**config.mk**
```make
export PLATFORM = ihp-sg13g2
export DESIGN_NAME = uncache_wbuf
export DESIGN_NICKNAME = d
export VERILOG_FILES = /design/src/rtl/uncache_wbuf.sv
export SDC_FILE = /design/constraint.sdc
export NUM_CORES = 1
export LEC_CHECK = 0
export BUFFER_PORTS_ARGS = -buffer_cell sg13g2_buf_2
export CORE_MARGIN = 18
export CORE_UTILIZATION = 52
export DETAILED_ROUTE_END_ITERATION = 10
export GPL_ROUTABILITY_DRIVEN = 1
export PLACE_DENSITY = 0.78
export SYNTH_ARGS = -nofsm -noshare
export SYNTH_HDL_FRONTEND = slang
export SYNTH_SLANG_ARGS = --single-unit
```
**constraint.sdc**
```tcl
create_clock -name clk -period 1.25 [get_ports clk]
set_clock_uncertainty 0.1 [all_clocks]
set_input_delay 0.1875 -clock clk [delete_from_list [all_inputs] [get_ports clk]]
set_output_delay 0.1875 -clock clk [all_outputs]
set_load 0.01 [all_outputs]
```
**src/rtl/uncache_wbuf.sv**
```systemverilog
`default_nettype none
// +----------------------------------------------------------------------------+
// | Module      : uncache_wbuf                                                 |
// | Description : Uncached store write buffer. A circular FIFO feeds a 3-state |
// |               bus FSM (IDLE/REQ/WAIT). Loads stall behind buffered stores. |
// |               Define UNCACHE_WBUF_LOAD_CHECK_EN to stall only on a word     |
// |               address match instead of on any non-empty buffer.            |
// | Revision    : 1.0 - initial release                                        |
// +----------------------------------------------------------------------------+
module uncache_wbuf #(
  parameter int DEPTH = 4
) (
  input  logic        clk,
  input  logic        rst,
  input  logic        MEM_StoreValid,
  input  logic [31:0] MEM_StoreAddr,
  input  logic [31:0] MEM_StoreData,
  input  logic [3:0]  MEM_StoreStrb,
  input  logic        MEM_LoadValid,
  input  logic [31:0] MEM_LoadAddr,
  output logic        WBuf_StallReq,
  output logic        Bus_WrReq,
  output logic [31:0] Bus_WrAddr,
  output logic [31:0] Bus_WrData,
  output logic [3:0]  Bus_WrStrb,
  input  logic        Bus_AddrOk,
  input  logic        Bus_DataOk,
  output logic        WBuf_Empty,
  output logic        WBuf_Full
);

  localparam int PTR_W = $clog2(DEPTH);
  localparam int CNT_W = PTR_W + 1;

  typedef enum logic [1:0] {
    ST_IDLE = 2'd0,
    ST_REQ  = 2'd1,
    ST_WAIT = 2'd2
  } state_e;

  state_e             state_q, state_d;
  logic [PTR_W-1:0]   head_q, head_d;
  logic [PTR_W-1:0]   tail_q, tail_d;
  logic [CNT_W-1:0]   count_q, count_d;

  logic [31:0]        addr_mem_q [DEPTH];
  logic [31:0]        data_mem_q [DEPTH];
  logic [3:0]         strb_mem_q [DEPTH];

  logic               w_empty;
  logic               w_full;
  logic               w_push;
  logic               w_pop;
  logic               w_load_conflict;

  assign w_empty = (count_q == '0);
  assign w_full  = (count_q == CNT_W'(DEPTH));
  // Full blocks the push even when a pop frees a slot in the same cycle.
  assign w_push  = MEM_StoreValid & ~w_full;
  assign w_pop   = (state_q == ST_WAIT) & Bus_DataOk;

  always_comb begin
    head_d  = head_q;
    tail_d  = tail_q;
    count_d = count_q;
    if (w_push) tail_d = tail_q + 1'b1;
    if (w_pop)  head_d = head_q + 1'b1;
    case ({w_push, w_pop})
      2'b10:   count_d = count_q + 1'b1;
      2'b01:   count_d = count_q - 1'b1;
      default: count_d = count_q;
    endcase
  end

  always_comb begin
    state_d = state_q;
    case (state_q)
      ST_IDLE: if (!w_empty)  state_d = ST_REQ;
      ST_REQ:  if (Bus_AddrOk) state_d = ST_WAIT;
      ST_WAIT: if (w_pop)      state_d = (count_d != '0) ? ST_REQ : ST_IDLE;
      default:                 state_d = ST_IDLE;
    endcase
  end

  always_ff @(posedge clk) begin
    if (rst) begin
      state_q <= ST_IDLE;
      head_q  <= '0;
      tail_q  <= '0;
      count_q <= '0;
    end else begin
      state_q <= state_d;
      head_q  <= head_d;
      tail_q  <= tail_d;
      count_q <= count_d;
    end
  end

  always_ff @(posedge clk) begin
    if (w_push) begin
      addr_mem_q[tail_q] <= MEM_StoreAddr;
      data_mem_q[tail_q] <= MEM_StoreData;
      strb_mem_q[tail_q] <= MEM_StoreStrb;
    end
  end

`ifdef UNCACHE_WBUF_LOAD_CHECK_EN
  logic [DEPTH-1:0] w_match;
  logic [1:0]       unused_load_lsb;

  assign unused_load_lsb = MEM_LoadAddr[1:0];

  // Slot i is live when its distance from head is below count.
  for (genvar gi = 0; gi < DEPTH; gi++) begin : g_match
    logic [PTR_W-1:0] w_off;
    assign w_off       = PTR_W'(gi) - head_q;
    assign w_match[gi] = ({1'b0, w_off} < count_q) &&
                         (addr_mem_q[gi][31:2] == MEM_LoadAddr[31:2]);
  end

  assign w_load_conflict = MEM_LoadValid & (|w_match);
`else
  logic unused_load_addr;

  assign unused_load_addr = ^MEM_LoadAddr;
  assign w_load_conflict  = MEM_LoadValid & ~w_empty;
`endif

  assign WBuf_StallReq = (MEM_StoreValid & w_full) | w_load_conflict;
  assign WBuf_Empty    = w_empty;
  assign WBuf_Full     = w_full;

  assign Bus_WrReq  = (state_q == ST_REQ);
  assign Bus_WrAddr = Bus_WrReq ? addr_mem_q[head_q] : 32'd0;
  assign Bus_WrData = Bus_WrReq ? data_mem_q[head_q] : 32'd0;
  assign Bus_WrStrb = Bus_WrReq ? strb_mem_q[head_q] : 4'd0;

endmodule
`default_nettype wire

```
**ihp-sg13g2_excerpts/config.mk**
```make
# Excerpt of ihp-sg13g2/config.mk
# A value set with ?= is a default, which the design's own settings replace.
export DONT_USE_CELLS += \
sg13g2_lgcp_1 \
sg13g2_sighold \
sg13g2_slgcp_1 \
sg13g2_dfrbp_2
export IO_PLACER_V ?= Metal2
export IO_PLACER_H ?= Metal3
export CORE_MARGIN ?= 17.5
export PLACE_DENSITY ?= 0.65
export MIN_ROUTING_LAYER    ?= Metal2
export MAX_ROUTING_LAYER    ?= Metal5
```
**ihp-sg13g2_excerpts/tech.lef**
```lef
# Excerpt of ihp-sg13g2/lef/sg13g2_tech.lef
LAYER Metal2
  TYPE ROUTING ;
  DIRECTION VERTICAL ;
  PITCH 0.48 ;
  WIDTH 0.20 ;
END Metal2
LAYER Metal3
  TYPE ROUTING ;
  DIRECTION HORIZONTAL ;
  PITCH 0.42 ;
  WIDTH 0.20 ;
END Metal3
LAYER Metal4
  TYPE ROUTING ;
  DIRECTION VERTICAL ;
  PITCH 0.48 ;
  WIDTH 0.20 ;
END Metal4
LAYER Metal5
  TYPE ROUTING ;
  DIRECTION HORIZONTAL ;
  PITCH 0.42 ;
  WIDTH 0.20 ;
END Metal5
# Excerpt of ihp-sg13g2/lef/sg13g2_stdcell.lef
SITE CoreSite
  CLASS CORE ;
  SIZE 0.48 BY 3.78 ;
END CoreSite
```
**ihp-sg13g2_excerpts/setRC.tcl**
```tcl
# Excerpt of ihp-sg13g2/setRC.tcl
# kohm/um and pF/um, for estimates until the routed wires are extracted.
set_layer_rc -layer Metal2 -resistance 2.53519E-03 -capacitance 1.69121E-04
set_layer_rc -layer Metal3 -resistance 1.54329E-03 -capacitance 1.82832E-04
set_layer_rc -layer Metal4 -resistance 6.31424E-04 -capacitance 1.66454E-04
set_layer_rc -layer Metal5 -resistance 6.84051E-04 -capacitance 8.57431E-05
set_wire_rc -signal -resistance 2.07259E-03 -capacitance 1.73072E-04
set_wire_rc -clock -resistance 2.48603E-03 -capacitance 1.44812E-04
```
**ihp-sg13g2_excerpts/cells.lib**
```liberty
/* Excerpt of the cell library that the flow read, with its values unchanged. It holds, for a
   selection of cell families, the type with the most total area after synthesis (run 1). Some cells
   of the worst setup path after layout (run 1) are included. Delay tables are given for some arcs
   of that path. Other cells, attributes and tables are omitted. */
/* ihp-sg13g2/lib/sg13g2_stdcell_typ_1p20V_25C.lib */
library (sg13g2_stdcell_typ_1p20V_25C) {
  delay_model : table_lookup;
  capacitive_load_unit (1,pf);
  leakage_power_unit : "1pW";
  time_unit : "1ns";
  voltage_unit : "1V";
  nom_temperature : 25;
  nom_voltage : 1.2;
  operating_conditions (sg13g2_stdcell_typ_1p20V_25C) {
    process : 1;
    temperature : 25;
    voltage : 1.2;
  }
  lu_table_template (TIMING_DELAY_7x7ds1) {
    variable_1 : input_net_transition;
    variable_2 : total_output_net_capacitance;
  }
  cell (sg13g2_and2_1) {
    area : 9.072;
    cell_leakage_power : 137.61;
    pin (X) {
      direction : "output";
      function : "(A*B)";
      max_capacitance : 0.3;
      timing () {
        related_pin : "B";
        timing_sense : positive_unate;
        timing_type : combinational;
        cell_fall (TIMING_DELAY_7x7ds1) {
          index_1 ("0.0186, 0.0966, 0.174, 0.3294, 0.6408, 1.263, 2.5074");
          index_2 ("0.001, 0.0234, 0.039, 0.0648, 0.108, 0.18, 0.3");
          values ( \
            "0.0614448, 0.117965, 0.153018, 0.210706, 0.306659, 0.466508, 0.732921", \
            "0.0973659, 0.155017, 0.190214, 0.247848, 0.344, 0.503835, 0.770086", \
            "0.120862, 0.179861, 0.215178, 0.272913, 0.36892, 0.528953, 0.795142", \
            "0.154212, 0.216689, 0.252002, 0.309939, 0.406068, 0.566132, 0.832455", \
            "0.199945, 0.269128, 0.304506, 0.362277, 0.458214, 0.618285, 0.88465", \
            "0.256306, 0.336777, 0.373573, 0.431159, 0.526749, 0.68673, 0.952606", \
            "0.325908, 0.424188, 0.463893, 0.524454, 0.62005, 0.77953, 1.04597" \
          );
        }
      }
    }
    pin (A) {
      direction : "input";
      capacitance : 0.00254256;
    }
    pin (B) {
      direction : "input";
      capacitance : 0.00253612;
    }
  }
  cell (sg13g2_buf_16) {
    area : 45.36;
    pin (X) {
      direction : "output";
      function : "A";
      max_capacitance : 4.8;
      timing () {
        related_pin : "A";
        timing_sense : positive_unate;
        timing_type : combinational;
        cell_rise (TIMING_DELAY_7x7ds1) {
          index_1 ("0.0186, 0.0966, 0.174, 0.3294, 0.6408, 1.263, 2.5074");
          index_2 ("0.001, 0.3744, 0.624, 1.0368, 1.728, 2.88, 4.8");
          values ( \
            "0.0559696, 0.129942, 0.174003, 0.246122, 0.366899, 0.567565, 0.901839", \
            "0.09361, 0.168776, 0.212744, 0.284899, 0.405533, 0.606663, 0.940961", \
            "0.118026, 0.195208, 0.238981, 0.311206, 0.431669, 0.632459, 0.966917", \
            "0.153532, 0.234971, 0.278392, 0.350112, 0.470125, 0.670778, 1.00496", \
            "0.20233, 0.294003, 0.336776, 0.408536, 0.527923, 0.72739, 1.06152", \
            "0.267844, 0.375442, 0.419163, 0.490642, 0.60992, 0.808407, 1.14129", \
            "0.357741, 0.487835, 0.534002, 0.609052, 0.728364, 0.926306, 1.25873" \
          );
        }
      }
    }
    pin (A) {
      direction : "input";
      capacitance : 0.0170499;
    }
  }
  cell (sg13g2_dfrbpq_1) {
    area : 48.9888;
    cell_leakage_power : 510.516;
    pin (Q) {
      direction : "output";
      function : "IQ";
      max_capacitance : 0.3;
    }
    pin (CLK) {
      direction : "input";
      capacitance : 0.00276968;
    }
    pin (D) {
      direction : "input";
      capacitance : 0.00141962;
    }
    pin (RESET_B) {
      direction : "input";
      capacitance : 0.00508666;
    }
    ff (IQ,IQN) {
      clear : "RESET_B'";
      clocked_on : "CLK";
      next_state : "D";
    }
  }
  cell (sg13g2_dfrbpq_2) {
    area : 50.8032;
    pin (Q) {
      direction : "output";
      function : "IQ";
      max_capacitance : 0.6;
      timing () {
        related_pin : "CLK";
        timing_sense : non_unate;
        timing_type : rising_edge;
        cell_rise (TIMING_DELAY_7x7ds1) {
          index_1 ("0.0186, 0.0966, 0.174, 0.3294, 0.6408, 1.263, 2.5074");
          index_2 ("0.001, 0.0468, 0.078, 0.1296, 0.216, 0.36, 0.6");
          values ( \
            "0.167479, 0.239245, 0.282804, 0.354412, 0.474129, 0.673521, 1.006", \
            "0.205028, 0.276785, 0.320311, 0.392013, 0.511729, 0.711206, 1.04357", \
            "0.230715, 0.302456, 0.345941, 0.417511, 0.537241, 0.736556, 1.0695", \
            "0.269105, 0.340814, 0.384362, 0.455974, 0.575667, 0.774967, 1.10725", \
            "0.3243, 0.396061, 0.439583, 0.511148, 0.630938, 0.830225, 1.16242", \
            "0.400433, 0.47233, 0.515871, 0.587529, 0.707205, 0.906748, 1.23883", \
            "0.502744, 0.575123, 0.618683, 0.690349, 0.810033, 1.00941, 1.34157" \
          );
        }
      }
    }
    pin (CLK) {
      direction : "input";
      capacitance : 0.00277906;
    }
    pin (D) {
      direction : "input";
      capacitance : 0.00142328;
    }
    pin (RESET_B) {
      direction : "input";
      capacitance : 0.00513072;
    }
    ff (IQ,IQN) {
      clear : "RESET_B'";
      clocked_on : "CLK";
      next_state : "D";
    }
  }
  cell (sg13g2_mux2_1) {
    area : 18.144;
    cell_leakage_power : 246.339;
    pin (X) {
      direction : "output";
      function : "(!S*A0)+(S*A1)";
      max_capacitance : 0.3;
    }
    pin (A0) {
      direction : "input";
      capacitance : 0.00278055;
    }
    pin (A1) {
      direction : "input";
      capacitance : 0.00288461;
    }
    pin (S) {
      direction : "input";
      capacitance : 0.00505031;
    }
  }
}
```
== Cells and area after synthesis (run 1), for the excerpt's cell types ==
{| class="wikitable"
|+ Cells by type
! cell type !! count !! area of all instances (um^2)
|-
| dfrbpq_1 || 283 || 13863.8
|-
| mux2_1 || 272 || 4935.2
|-
| and2_1 || 69 || 626.0
|-
| buf_16 || 12 || 544.3
|-
| types not in the excerpt (28) || 179 || 3899.1
|-
| total || 815 || 23868.4
|}

== Worst setup path after layout (run 1), arc by arc ==
Loads are pin plus wire capacitance. Wire resistance can move a delay away from a plain table lookup.

* Path kind: reg2out
* Launch clock arrival: 0.2985 ns

{| class="wikitable"
|+ Arcs
! cell type !! pins !! edges !! wire delay to the input (ns) !! input transition (ns) !! load capacitance (pF) !! arc delay (ns) !! arrival at the output (ns)
|-
| dfrbpq_2 || CLK to Q || rise to rise || 0.0000 || 0.0254 || 0.0248 || 0.2079 || 0.5064
|-
| buf_8 || A to X || rise to rise || 0.0003 || 0.0620 || 0.1080 || 0.1166 || 0.6232
|-
| buf_16 || A to X || rise to rise || 0.0023 || 0.0666 || 0.1026 || 0.0988 || 0.7244
|-
| mux4_1 || S0 to X || rise to fall || 0.0003 || 0.0396 || 0.0153 || 0.2571 || 0.9818
|-
| and2_1 || B to X || fall to fall || 0.0003 || 0.0768 || 0.0049 || 0.0983 || 1.0804
|-
| buf_2 || A to X || fall to fall || 0.0000 || 0.0273 || 0.0137 || 0.0821 || 1.1625
|}

* Arrival time: 1.1627 ns
* Data required time: 0.9625 ns
* Path slack: -0.2002 ns

==> results of run 1 <==
## what timing repair did
action / CTS / global route
hold buffers: 69 / 1
pin swaps: 9 / 10
resized for setup: 68 / 40
setup buffers: 19 / 13
endpoints found under the setup margin: 227 / 344
endpoints found under the hold margin: 246 / 1
## metrics by stage
step | instances | instance area (um2)
final | 1425 | 32410
after global routing | 1425 | 32410
after CTS | 1412 | 31750
after detailed placement | 1274 | 27630
after global placement | 1272 | 27620
after floorplan | 1097 | 25920
## power by group through the flow
stage	clock, mW	combinational (mW)	sequential (mW)
after floorplan	0	3.23	17.4
after global placement	0	4.10	17.7
after detailed placement	0	4.22	17.8
after CTS	7.98	4.69	17.7
after global routing	8.33	5.22	18.0
final	7.94	4.84	17.7
## tightest hold or removal path, stage by stage
cell	delay (ns)
buf_2	0.06
a21oi_1	0.07
a22oi_1	0.07
nor3_1	0.04
## flip-flops by register name, indices dropped and copies added (netlist names), named ones only
register / cells
state_q: 2
data_mem_q: 128
tail_q: 2
addr_mem_q: 128
head_q: 2
count_q: 3
strb_mem_q: 16
## synthesized netlist by cell type, types with 2 or more instances
| cell type | number | area (um2) |
|---|---|---|
| dfrbpq_1 | 283 | 13860 |
| mux2_1 | 272 | 4935 |
| and2_1 | 69 | 626.0 |
| mux4_1 | 68 | 2591 |
| buf_1 | 16 | 116.1 |
| buf_8 | 15 | 353.8 |
| buf_16 | 12 | 544.3 |
| nor2_1 | 11 | 79.83 |
| buf_2 | 10 | 90.72 |
| buf_4 | 10 | 145.2 |
| a21oi_1 | 6 | 54.43 |
| inv_1 | 4 | 21.77 |
| nand3_1 | 4 | 36.29 |
| nor3_2 | 4 | 65.32 |
| o21ai_1 | 4 | 36.29 |
| xnor2_1 | 4 | 58.06 |
| nor2b_1 | 3 | 27.22 |
| or3_1 | 3 | 38.10 |
| nand2b_1 | 2 | 18.14 |
| nor3_1 | 2 | 18.14 |
| or4_1 | 2 | 29.03 |
## cell families after synthesis
| family | after synthesis | share of synthesized area [%] |
|---|---|---|
| AO/OA/AOI/OAI | 13 | 0.5396 |
| XOR/XNOR | 5 | 0.3041 |
| buffers and inverters | 68 | 5.359 |
| flip-flops | 283 | 58.08 |
| multiplexers | 340 | 31.53 |
| other | 1 | 0.03041 |
| AND/OR/NAND/NOR | 105 | 4.151 |
## how the worst max path moves through the flow
stage | start | endpoint | slack, ns | cells after the start
final | flip-flop | Bus_WrAddr[16] | -0.20 | 5
after global routing | flip-flop | Bus_WrAddr[31] | -0.29 | 5
after CTS | flip-flop | Bus_WrData[28] | -0.25 | 5
after detailed placement | state_q[0]$_SDFFE_PP0P_ | Bus_WrAddr[7] | -0.11 | 6
after global placement | count_q[1]$_SDFF_PP0_ | addr_mem_q[2][0]$_DFFE_PP_ | -0.05 | 7
after floorplan | flip-flop | Bus_WrAddr[20] | -0.03 | 5
## final cells by class
class / count / area [um2]
Sequential cell: 283 / 13870
Multi-Input combinational cell: 463 / 8740
Fill cell: 1698 / 12800
Clock buffer: 50 / 2072
Tie cell: 283 / 2054
Inverter: 5 / 29.03
Timing Repair Buffer: 341 / 5645
## layer usage
layer / wire length, um / part of all wire, %
Metal2: 24000 / 57
Metal3: 17450 / 42
Metal4: 363 / 0.87
Metal5: 0 / 0
==> flow_summary_export.csv, run 1 <==
group,metric,value,unit
routing,drt_iter0_drc,350,
die,io_pins,178,
cells_and_area,drive_gt1_share,21.61,%
worst_setup_path,cp_max_fo,8,
worst_setup_path,cp_top_family,"buffers and inverters",
hold_path,min_path_type,"primary input to flip-flop",
timing,fin_crit,1.450,ns
grt,grt_start_max_net_pins,9,
synth,yosys_warnings,1,
hold_path,min_to,"state_q[0]$_SDFFE_PP0P_",
worst_setup_path,slowest_delay,0.26,ns
die,die_w,250.2,um
timing,tightest_slew,0.2085,ns
cells_and_area,final_cell_mix,"tiehi, dfrbpq_1, mux2_1, buf_2, buf_16",
timing,slew_headroom,91.69,%
timing,period_share,116.0,%
pwr,finalPower,30.52,mW
hold_path,min_from,"Bus_AddrOk",
routing,postRouteAntennaNets,0,
pwr,clockPowerShare,26.0,%
pwr,p_per_area,941.8,nW/um2
pwr,switching_power,5.368,mW
clock_network,cts_htree_levels,3,
placement,place_ws,-0.1146,ns
clock_network,path_clk_slew,0.03,ns
grt,antenna_found_initial,0,
grt,grt_pass1_vias,8830,
routing,route.detailed.drc,0,
status,status,"finished, violations left",
worst_setup_path,worstPathRequired,0.96,ns
worst_setup_path,crit_slowest_cell,"mux4_1",
die,die_area,62620,um2
timing,setup_viol,144,
routing,via_per_inst,5.540,
routing,routed_wl,41820,um
timing,rsz0062_at_grt,"true",
clock_network,clock_latency,0.31,ns
routing,dr.pass1.iters,4,
synth,syn_area_per_cell,29.29,um2
placement,io_buffers,145,
pwr,swShare,17.59,%
cells_and_area,final_common_cell,"tiehi",
pwr,p_int,25.15,mW
grt,grt_remaining_overflow,0,
synth,syn_area,23870,um2
die,fp.dieH,250.2,um
routing,vias,7895,
status,violations,"setup timing",
synth,seq_area_frac_synth,58.08,%
grt,grt_pass1_wl,63490,um
timing,drv_slew,0,
grt,use_metal4,0,%
worst_setup_path,r2r_start,"count_q[1]$_SDFF_PP0_",
cells_and_area,final_util,71.68,%
clock_network,cts_tree,"built",
hold_path,whs_path_depth,4,
placement,dp_hpwl,28920,um
clock_network,cts_made_buffers,45,
worst_setup_path,cp-end-kind,"primary output",
grt,grtUsagemetal3,13.47,%
timing,fmaxAchievable,689.6,MHz
die,start_util,52.79,%
die,num_rows,56,
timing,setup_ws,-0.2002,ns
die,coreArea,45210,um2
grt,grt-busiest-layer,"Metal2",
synth,synth_cell_types,32,
pwr,ir_drop,9.350,mV
pwr,p_leak,1152,nW
die,tap_cells,0,
worst_setup_path,worst-path-buf-inv,3,
clock_network,clock_sinks,283,
timing,holdWs,0.05850,ns
worst_setup_path,rr_worst_depth,7,
worst_setup_path,r2r_slack,-0.03,ns
synth,synthCells,815,
timing,drv_fanout,0,
timing,finalHoldViolCount,0,
job,maxCapViolations,0,
synth,ys_ff_latch,283,
routing,routedWlPerCell,29.35,um
pwr,seqPwrFrac,58.1,%
clock_network,clk_path_buf_depth,3,
placement,globalplace.congestion,0.5051,
worst_setup_path,crit_type,"flip-flop to primary output",
cells_and_area,layout.nets,1528,
cells_and_area,syn_to_final_growth,35.79,%
clock_network,cts-root-buf,"buf_8",
worst_setup_path,reg2reg_to,"addr_mem_q[2][26]$_DFFE_PP_",
timing,setup_tns,-11.21,ns
cells_and_area,antenna-diode-count,0,
synth,synthFlopType,"dfrbpq_1",
grt,metal2_usage,22.05,%
pwr,comb_power_share,15.8,%
worst_setup_path,path_cells,"buf_8 -> buf_16 -> mux4_1 -> and2_1 -> buf_2",
grt,track_usage,8.662,%
worst_setup_path,critPathLaunchType,"flip-flop",
worst_setup_path,cp.arrival,1.16,ns
No activity file was read; power rests on OpenSTA's default activity.
==> inputs of run 2 (changes only) <==
--- a/config.mk
+++ b/config.mk
@@ -11,6 +11,7 @@
 export DETAILED_ROUTE_END_ITERATION = 10
 export GPL_ROUTABILITY_DRIVEN = 1
 export PLACE_DENSITY = 0.78
+export SKIP_CTS_REPAIR_TIMING = 1
 export SYNTH_ARGS = -nofsm -noshare
 export SYNTH_HDL_FRONTEND = slang
 export SYNTH_SLANG_ARGS = --single-unit
==> run 2 against run 1 <==
Effect of this change:
- the run still ends with setup timing unresolved
- die area stayed put
- non-clock buffer count is 1 higher
- highest routed layer unchanged
- power is 0.18% lower
- combinational power is 1% lower
- clock-buffer cell count stayed put
- maximum frequency is 1.7% lower
- clock power hardly changed
- final area is 0.31% lower
- first-iteration DRC count is 9.7% higher
- register-to-register slack worse by 0.03 ns
- final cell count hardly changed
- via count is 1.0% lower
==> flow_summary_export.csv, run 2 (synthesis gave the netlist of run 1 again) <==
group,metric,value,unit
status,status,"finished, violations left",
status,violations,"setup timing",
placement,dp_hpwl,28920,um
grt,grt_pass1_vias,8387,
routing,routedWlPerCell,28.94,um
die,coreArea,45210,um2
clock_network,path_clk_slew,0.03,ns
timing,holdWs,0.05565,ns
grt,grt_remaining_overflow,0,
clock_network,clock_latency,0.31,ns
routing,drt_iter0_drc,384,
die,io_pins,178,
cells_and_area,syn_to_final_growth,35.36,%
die,tap_cells,0,
worst_setup_path,worstPathRequired,0.96,ns
timing,fin_crit,1.475,ns
clock_network,cts_tree,"built",
routing,route.detailed.drc,0,
routing,routed_wl,41270,um
timing,drv_slew,0,
cells_and_area,final_common_cell,"tiehi",
placement,globalplace.congestion,0.5051,
clock_network,clk_path_buf_depth,3,
die,die_area,62620,um2
clock_network,cts_htree_levels,3,
placement,placed_area,27630,um2
worst_setup_path,critPathLaunchType,"flip-flop",
timing,drv_fanout,0,
cells_and_area,largestRegisters,"addr_mem_q x128, data_mem_q x128, strb_mem_q x16",
cells_and_area,layout.nets,1529,
clock_network,cts-root-buf,"buf_8",
grt,track_usage,8.169,%
pwr,ir_drop,10.36,mV
timing,setup_ws,-0.2254,ns
die,start_util,52.79,%
worst_setup_path,cp-end-kind,"primary output",
worst_setup_path,cp_max_fo,8,
timing,rsz0062_at_grt,"true",
pwr,p_per_area,943.1,nW/um2
grt,antenna_found_initial,0,
die,fp.dieH,250.2,um
cells_and_area,fin_area,32310,um2
routing,postRouteAntennaNets,0,
timing,tightest_slew,0.1984,ns
clock_network,clock_sinks,283,
routing,via_per_inst,5.480,
placement,io_buffers,145,
clock_network,cts_made_buffers,45,
job,maxCapViolations,0,
timing,fmaxAchievable,677.8,MHz
cells_and_area,antenna-diode-count,0,
grt,grt_start_max_net_pins,9,
die,num_rows,56,
pwr,finalPower,30.47,mW
timing,setup_viol,317,
cells_and_area,fillers,1707,
cells_and_area,final_cell_mix,"tiehi, dfrbpq_1, mux2_1, buf_2, buf_16",
cells_and_area,final_util,71.46,%
timing,slew_headroom,92.09,%
pwr,p_leak,1153,nW
cells_and_area,drive_gt1_share,20.83,%
hold_path,min_path_type,"primary input to flip-flop",
grt,grt_pass1_wl,59730,um
routing,dr.pass1.iters,4,
worst_setup_path,cp.arrival,1.19,ns
routing,vias,7814,
worst_setup_path,crit_type,"flip-flop to primary output",
timing,period_share,118.0,%
timing,finalHoldViolCount,0,
die,die_w,250.2,um
run 2: changes by cell type in the layout (fill, tap and decap cells not counted):
cell     before  now
buf_4         7    9
buf_2       157  156
nor2_1       10   11
a21oi_2       1    0
buf_1        27   38
buf_8        48   34
and2_1       68   67
a21oi_1       5    6
nor2_2        1    0
buf_16       82   85
and2_2        1    2
run 2: metrics by stage:
stage / cells / setup TNS, ns / setup WS [ns]
final: 1426 / -18.00 / -0.2254
after floorplan: 1097 / -0.5040 / -0.02520
after global placement: 1272 / -0.4719 / -0.05398
after global routing: 1426 / -45.86 / -0.2999
after detailed placement: 1274 / -1.808 / -0.1146
after CTS: 1324 / -26.18 / -0.4679
run 2: routing by layer:
layer | share of wire, % | up-vias | track usage [%] | wire [um]
Metal2 | 57 | 3512 | 20.17 | 23680
Metal3 | 42 | 67 | 13.20 | 17320
Metal5 | 0 | - | 0 | 0
Metal4 | 0.66 | 0 | 0 | 271
Metal1 | - | 4235 | - | -
run 2: final cells by class:
class / instances / area [um2] / area share (%)
inverter: 5 / 29.03 / 0.08985
clock buffer: 50 / 2072 / 6.413
timing repair buffer: 342 / 5550 / 17.18
tie: 283 / 2054 / 6.357
multi-input combinational: 463 / 8733 / 27.03
sequential: 283 / 13870 / 42.93
run 2: worst max-delay path, stage by stage, from the launching register on:
cell and delay [ns]:
dfrbpq_2 0.22, buf_8 0.13, buf_4 0.13, mux4_1 0.24, and2_1 0.09, buf_2 0.08
run 2: final timing paths:
kind / cells past startpoint / end / slack (ns) / startpoint
worst max-delay path: 5 / Bus_WrData[28] / -0.23 / flip-flop
worst max register to register: 7 / addr_mem_q[2][26]$_DFFE_PP_ / -0.06 / count_q[0]$_SDFF_PP0_
worst min-delay path: 4 / state_q[0]$_SDFFE_PP0P_ / 0.06 / Bus_AddrOk
worst min register to register: 1 / data_mem_q[1][24]$_DFFE_PP_ / 0.21 / data_mem_q[1][24]$_DFFE_PP_
run 2: report_power, final:
group	switching, mW	internal, mW
Sequential	1.13	16.6
Clock	2.66	5.27
Combinational	1.55	3.25
Total	5.34	25.1
==> inputs of run 3 (changes only) <==
--- a/config.mk
+++ b/config.mk
@@ -6,11 +6,11 @@
 export NUM_CORES = 1
 export LEC_CHECK = 0
 export BUFFER_PORTS_ARGS = -buffer_cell sg13g2_buf_2
-export CORE_MARGIN = 18
-export CORE_UTILIZATION = 52
+export CORE_MARGIN = 20
+export CORE_UTILIZATION = 60
 export DETAILED_ROUTE_END_ITERATION = 10
 export GPL_ROUTABILITY_DRIVEN = 1
-export PLACE_DENSITY = 0.78
+export PLACE_DENSITY = 0.85
 export SKIP_CTS_REPAIR_TIMING = 1
 export SYNTH_ARGS = -nofsm -noshare
 export SYNTH_HDL_FRONTEND = slang
==> constraint.sdc (replaced) <==
create_clock -name clk -period 1.8 [get_ports clk]
set_clock_uncertainty 0.1 [all_clocks]
set_input_delay 0.27 -clock clk [delete_from_list [all_inputs] [get_ports clk]]
set_output_delay 0.27 -clock clk [all_outputs]
set_load 0.01 [all_outputs]
==> run 3 against run 2 <==
Effect of this change:
- the flow now finishes without violations
- highest routed layer unchanged
- sequential cell count did not move
- critical endpoint is now Bus_WrAddr[20]
- hold slack improved by 0.0040 ns
- critical path depth did not move
- register-to-register slack improved by 0.32 ns
- first-iteration DRC count fell by 26%
- via count fell by 5.7%
- die area fell by 8.4%
==> flow_summary_export.csv, run 3 (synthesis gave the netlist of run 1 again) <==
group,metric,value,unit
clock_network,clock_sinks,283,
clock_network,clk_path_buf_depth,3,
die,io_pins,178,
routing,route.detailed.drc,0,
pwr,ir_drop,19.62,mV
worst_setup_path,path_common_cell,"buf_2",
worst_setup_path,r2r_start,"count_q[2]$_SDFF_PP0_",
routing,routed_wl,38790,um
cells_and_area,antenna-diode-count,0,
hold_path,min_from,"rst",
clock_network,cts_htree_levels,3,
routing,via_per_inst,5.558,
die,die_area,57340,um2
die,die_w,239.5,um
worst_setup_path,crit_slowest_cell,"mux4_1",
die,num_rows,52,
timing,setup_viol,0,
grt,antenna_found_initial,0,
timing,drv_slew,0,
cells_and_area,syn_to_final_growth,21.28,%
worst_setup_path,path_cells,"buf_4 -> buf_2 -> mux4_1 -> and2_1 -> buf_2",
clock_network,cts_tree,"built",
die,start_util,60.96,%
hold_path,whs_path_depth,2,
routing,routedWlPerCell,29.25,um
timing,slew_headroom,83.92,%
worst_setup_path,r2r_slack,0.26,ns
die,fp.dieH,239.5,um
grt,grt_start_max_net_pins,9,
worst_setup_path,cp_max_fo,8,
worst_setup_path,crit_type,"flip-flop to primary output",
timing,finalHoldViolCount,0,
cells_and_area,final_cell_mix,"dfrbpq_1, tiehi, mux2_1, buf_2, and2_1",
worst_setup_path,cp.arrival,1.32,ns
timing,drv_fanout,0,
worst_setup_path,cp-end-kind,"primary output",
routing,vias,7370,
placement,globalplace.congestion,0.5241,
hold_path,min_to,"state_q[1]$_SDFFE_PP0P_",
hold_path,min_path_type,"primary input to flip-flop",
routing,drt_iter0_drc,286,
placement,place_ws,0.2320,ns
grt,track_usage,8.902,%
timing,tightest_slew,0.4031,ns
grt,grt_pass1_vias,8472,
worst_setup_path,critPathLaunchType,"flip-flop",
cells_and_area,layout.nets,1429,
worst_setup_path,rr_worst_depth,6,
job,maxCapViolations,0,
routing,postRouteAntennaNets,0,
placement,dp_hpwl,29180,um
routing,metal3_length,16050,um
clock_network,clock_latency,0.30,ns
worst_setup_path,slowest_delay,0.29,ns
pwr,p_leak,873.7,nW
timing,setup_tns,0,ns
clock_network,cts-root-buf,"buf_8",
timing,holdWs,0.05964,ns
timing,fin_crit,1.691,ns
grt,grt_remaining_overflow,0,
cells_and_area,drive_gt1_share,18.25,%
grt,grt_pass1_wl,60210,um
status,status,"complete, no violations",
worst_setup_path,reg2reg_to,"addr_mem_q[0][29]$_DFFE_PP_",
clock_network,path_clk_slew,0.03,ns
cells_and_area,fillers,1489,
pwr,p_per_area,710.8,nW/um2
routing,wl_metal2,22510,um
placement,io_buffers,145,
routing,wl_metal4,228,um
timing,rsz0062_at_grt,"false",
die,tap_cells,0,
timing,fmaxAchievable,591.4,MHz
routing,dr.pass1.iters,4,
worst_setup_path,worstPathRequired,1.43,ns
die,coreArea,39150,um2
clock_network,cts_made_buffers,45,
timing,setup_ws,0.1092,ns
cells_and_area,largestRegisters,"addr_mem_q x128, data_mem_q x128, strb_mem_q x16",
timing,period_share,93.93,%
[run 3: cell count changes in the layout (fill, tap and decap cells not counted), sizes merged]
cell	change
buf	-30
dlygate4sd3	-70
[run 3: worst max-delay path by stage]
stage,cells past startpoint,slack [ns],end
after floorplan,5,0.44,Bus_WrAddr[20]
after global placement,6,0.26,addr_mem_q[0][22]$_DFFE_PP_
after detailed placement,6,0.23,data_mem_q[2][27]$_DFFE_PP_
after CTS,5,0.006,Bus_WrAddr[16]
after global routing,5,0.0009,Bus_WrAddr[20]
final,5,0.11,Bus_WrAddr[20]
[run 3: layout make-up]
class	instances	area, um2	share of cell area, %
Multi-Input combinational cell	463	8718	30.12
Sequential cell	283	13860	47.89
Inverter	5	29.03	0.1003
Timing Repair Buffer	242	2212	7.640
Tie cell	283	2054	7.095
Clock buffer	50	2072	7.158
[run 3: layer usage]
layer   GRT usage (%)  part of all wire (%)
Metal2          23.40                    58
Metal3          13.31                    41
Metal4              0                  0.59
Metal5              0                     0
[run 3: report_power, final]
part / switching [mW] / internal, mW
clock: 1.81 / 3.66
sequential: 0.781 / 11.5
combinational: 0.966 / 1.83
[run 3: critical path: cells and delay by family, from the launching register on]
family,cells,cell delay [ns]
buffers and inverters,3,0.44
DFF,1,0.20
muxes,1,0.29
and+or+nand+nor,1,0.09
[run 3: metrics by stage]
step                      instances  utilization [%]  instance area [um2]  power [mW]
after floorplan                1097                -                25920       14.29
after global placement         1277            68.64                26870       14.99
after detailed placement       1277            68.64                26870       15.17
after CTS                      1327            73.93                28950       20.67
after global routing           1326            73.93                28950       21.28
final                          1326            73.93                28950       20.58
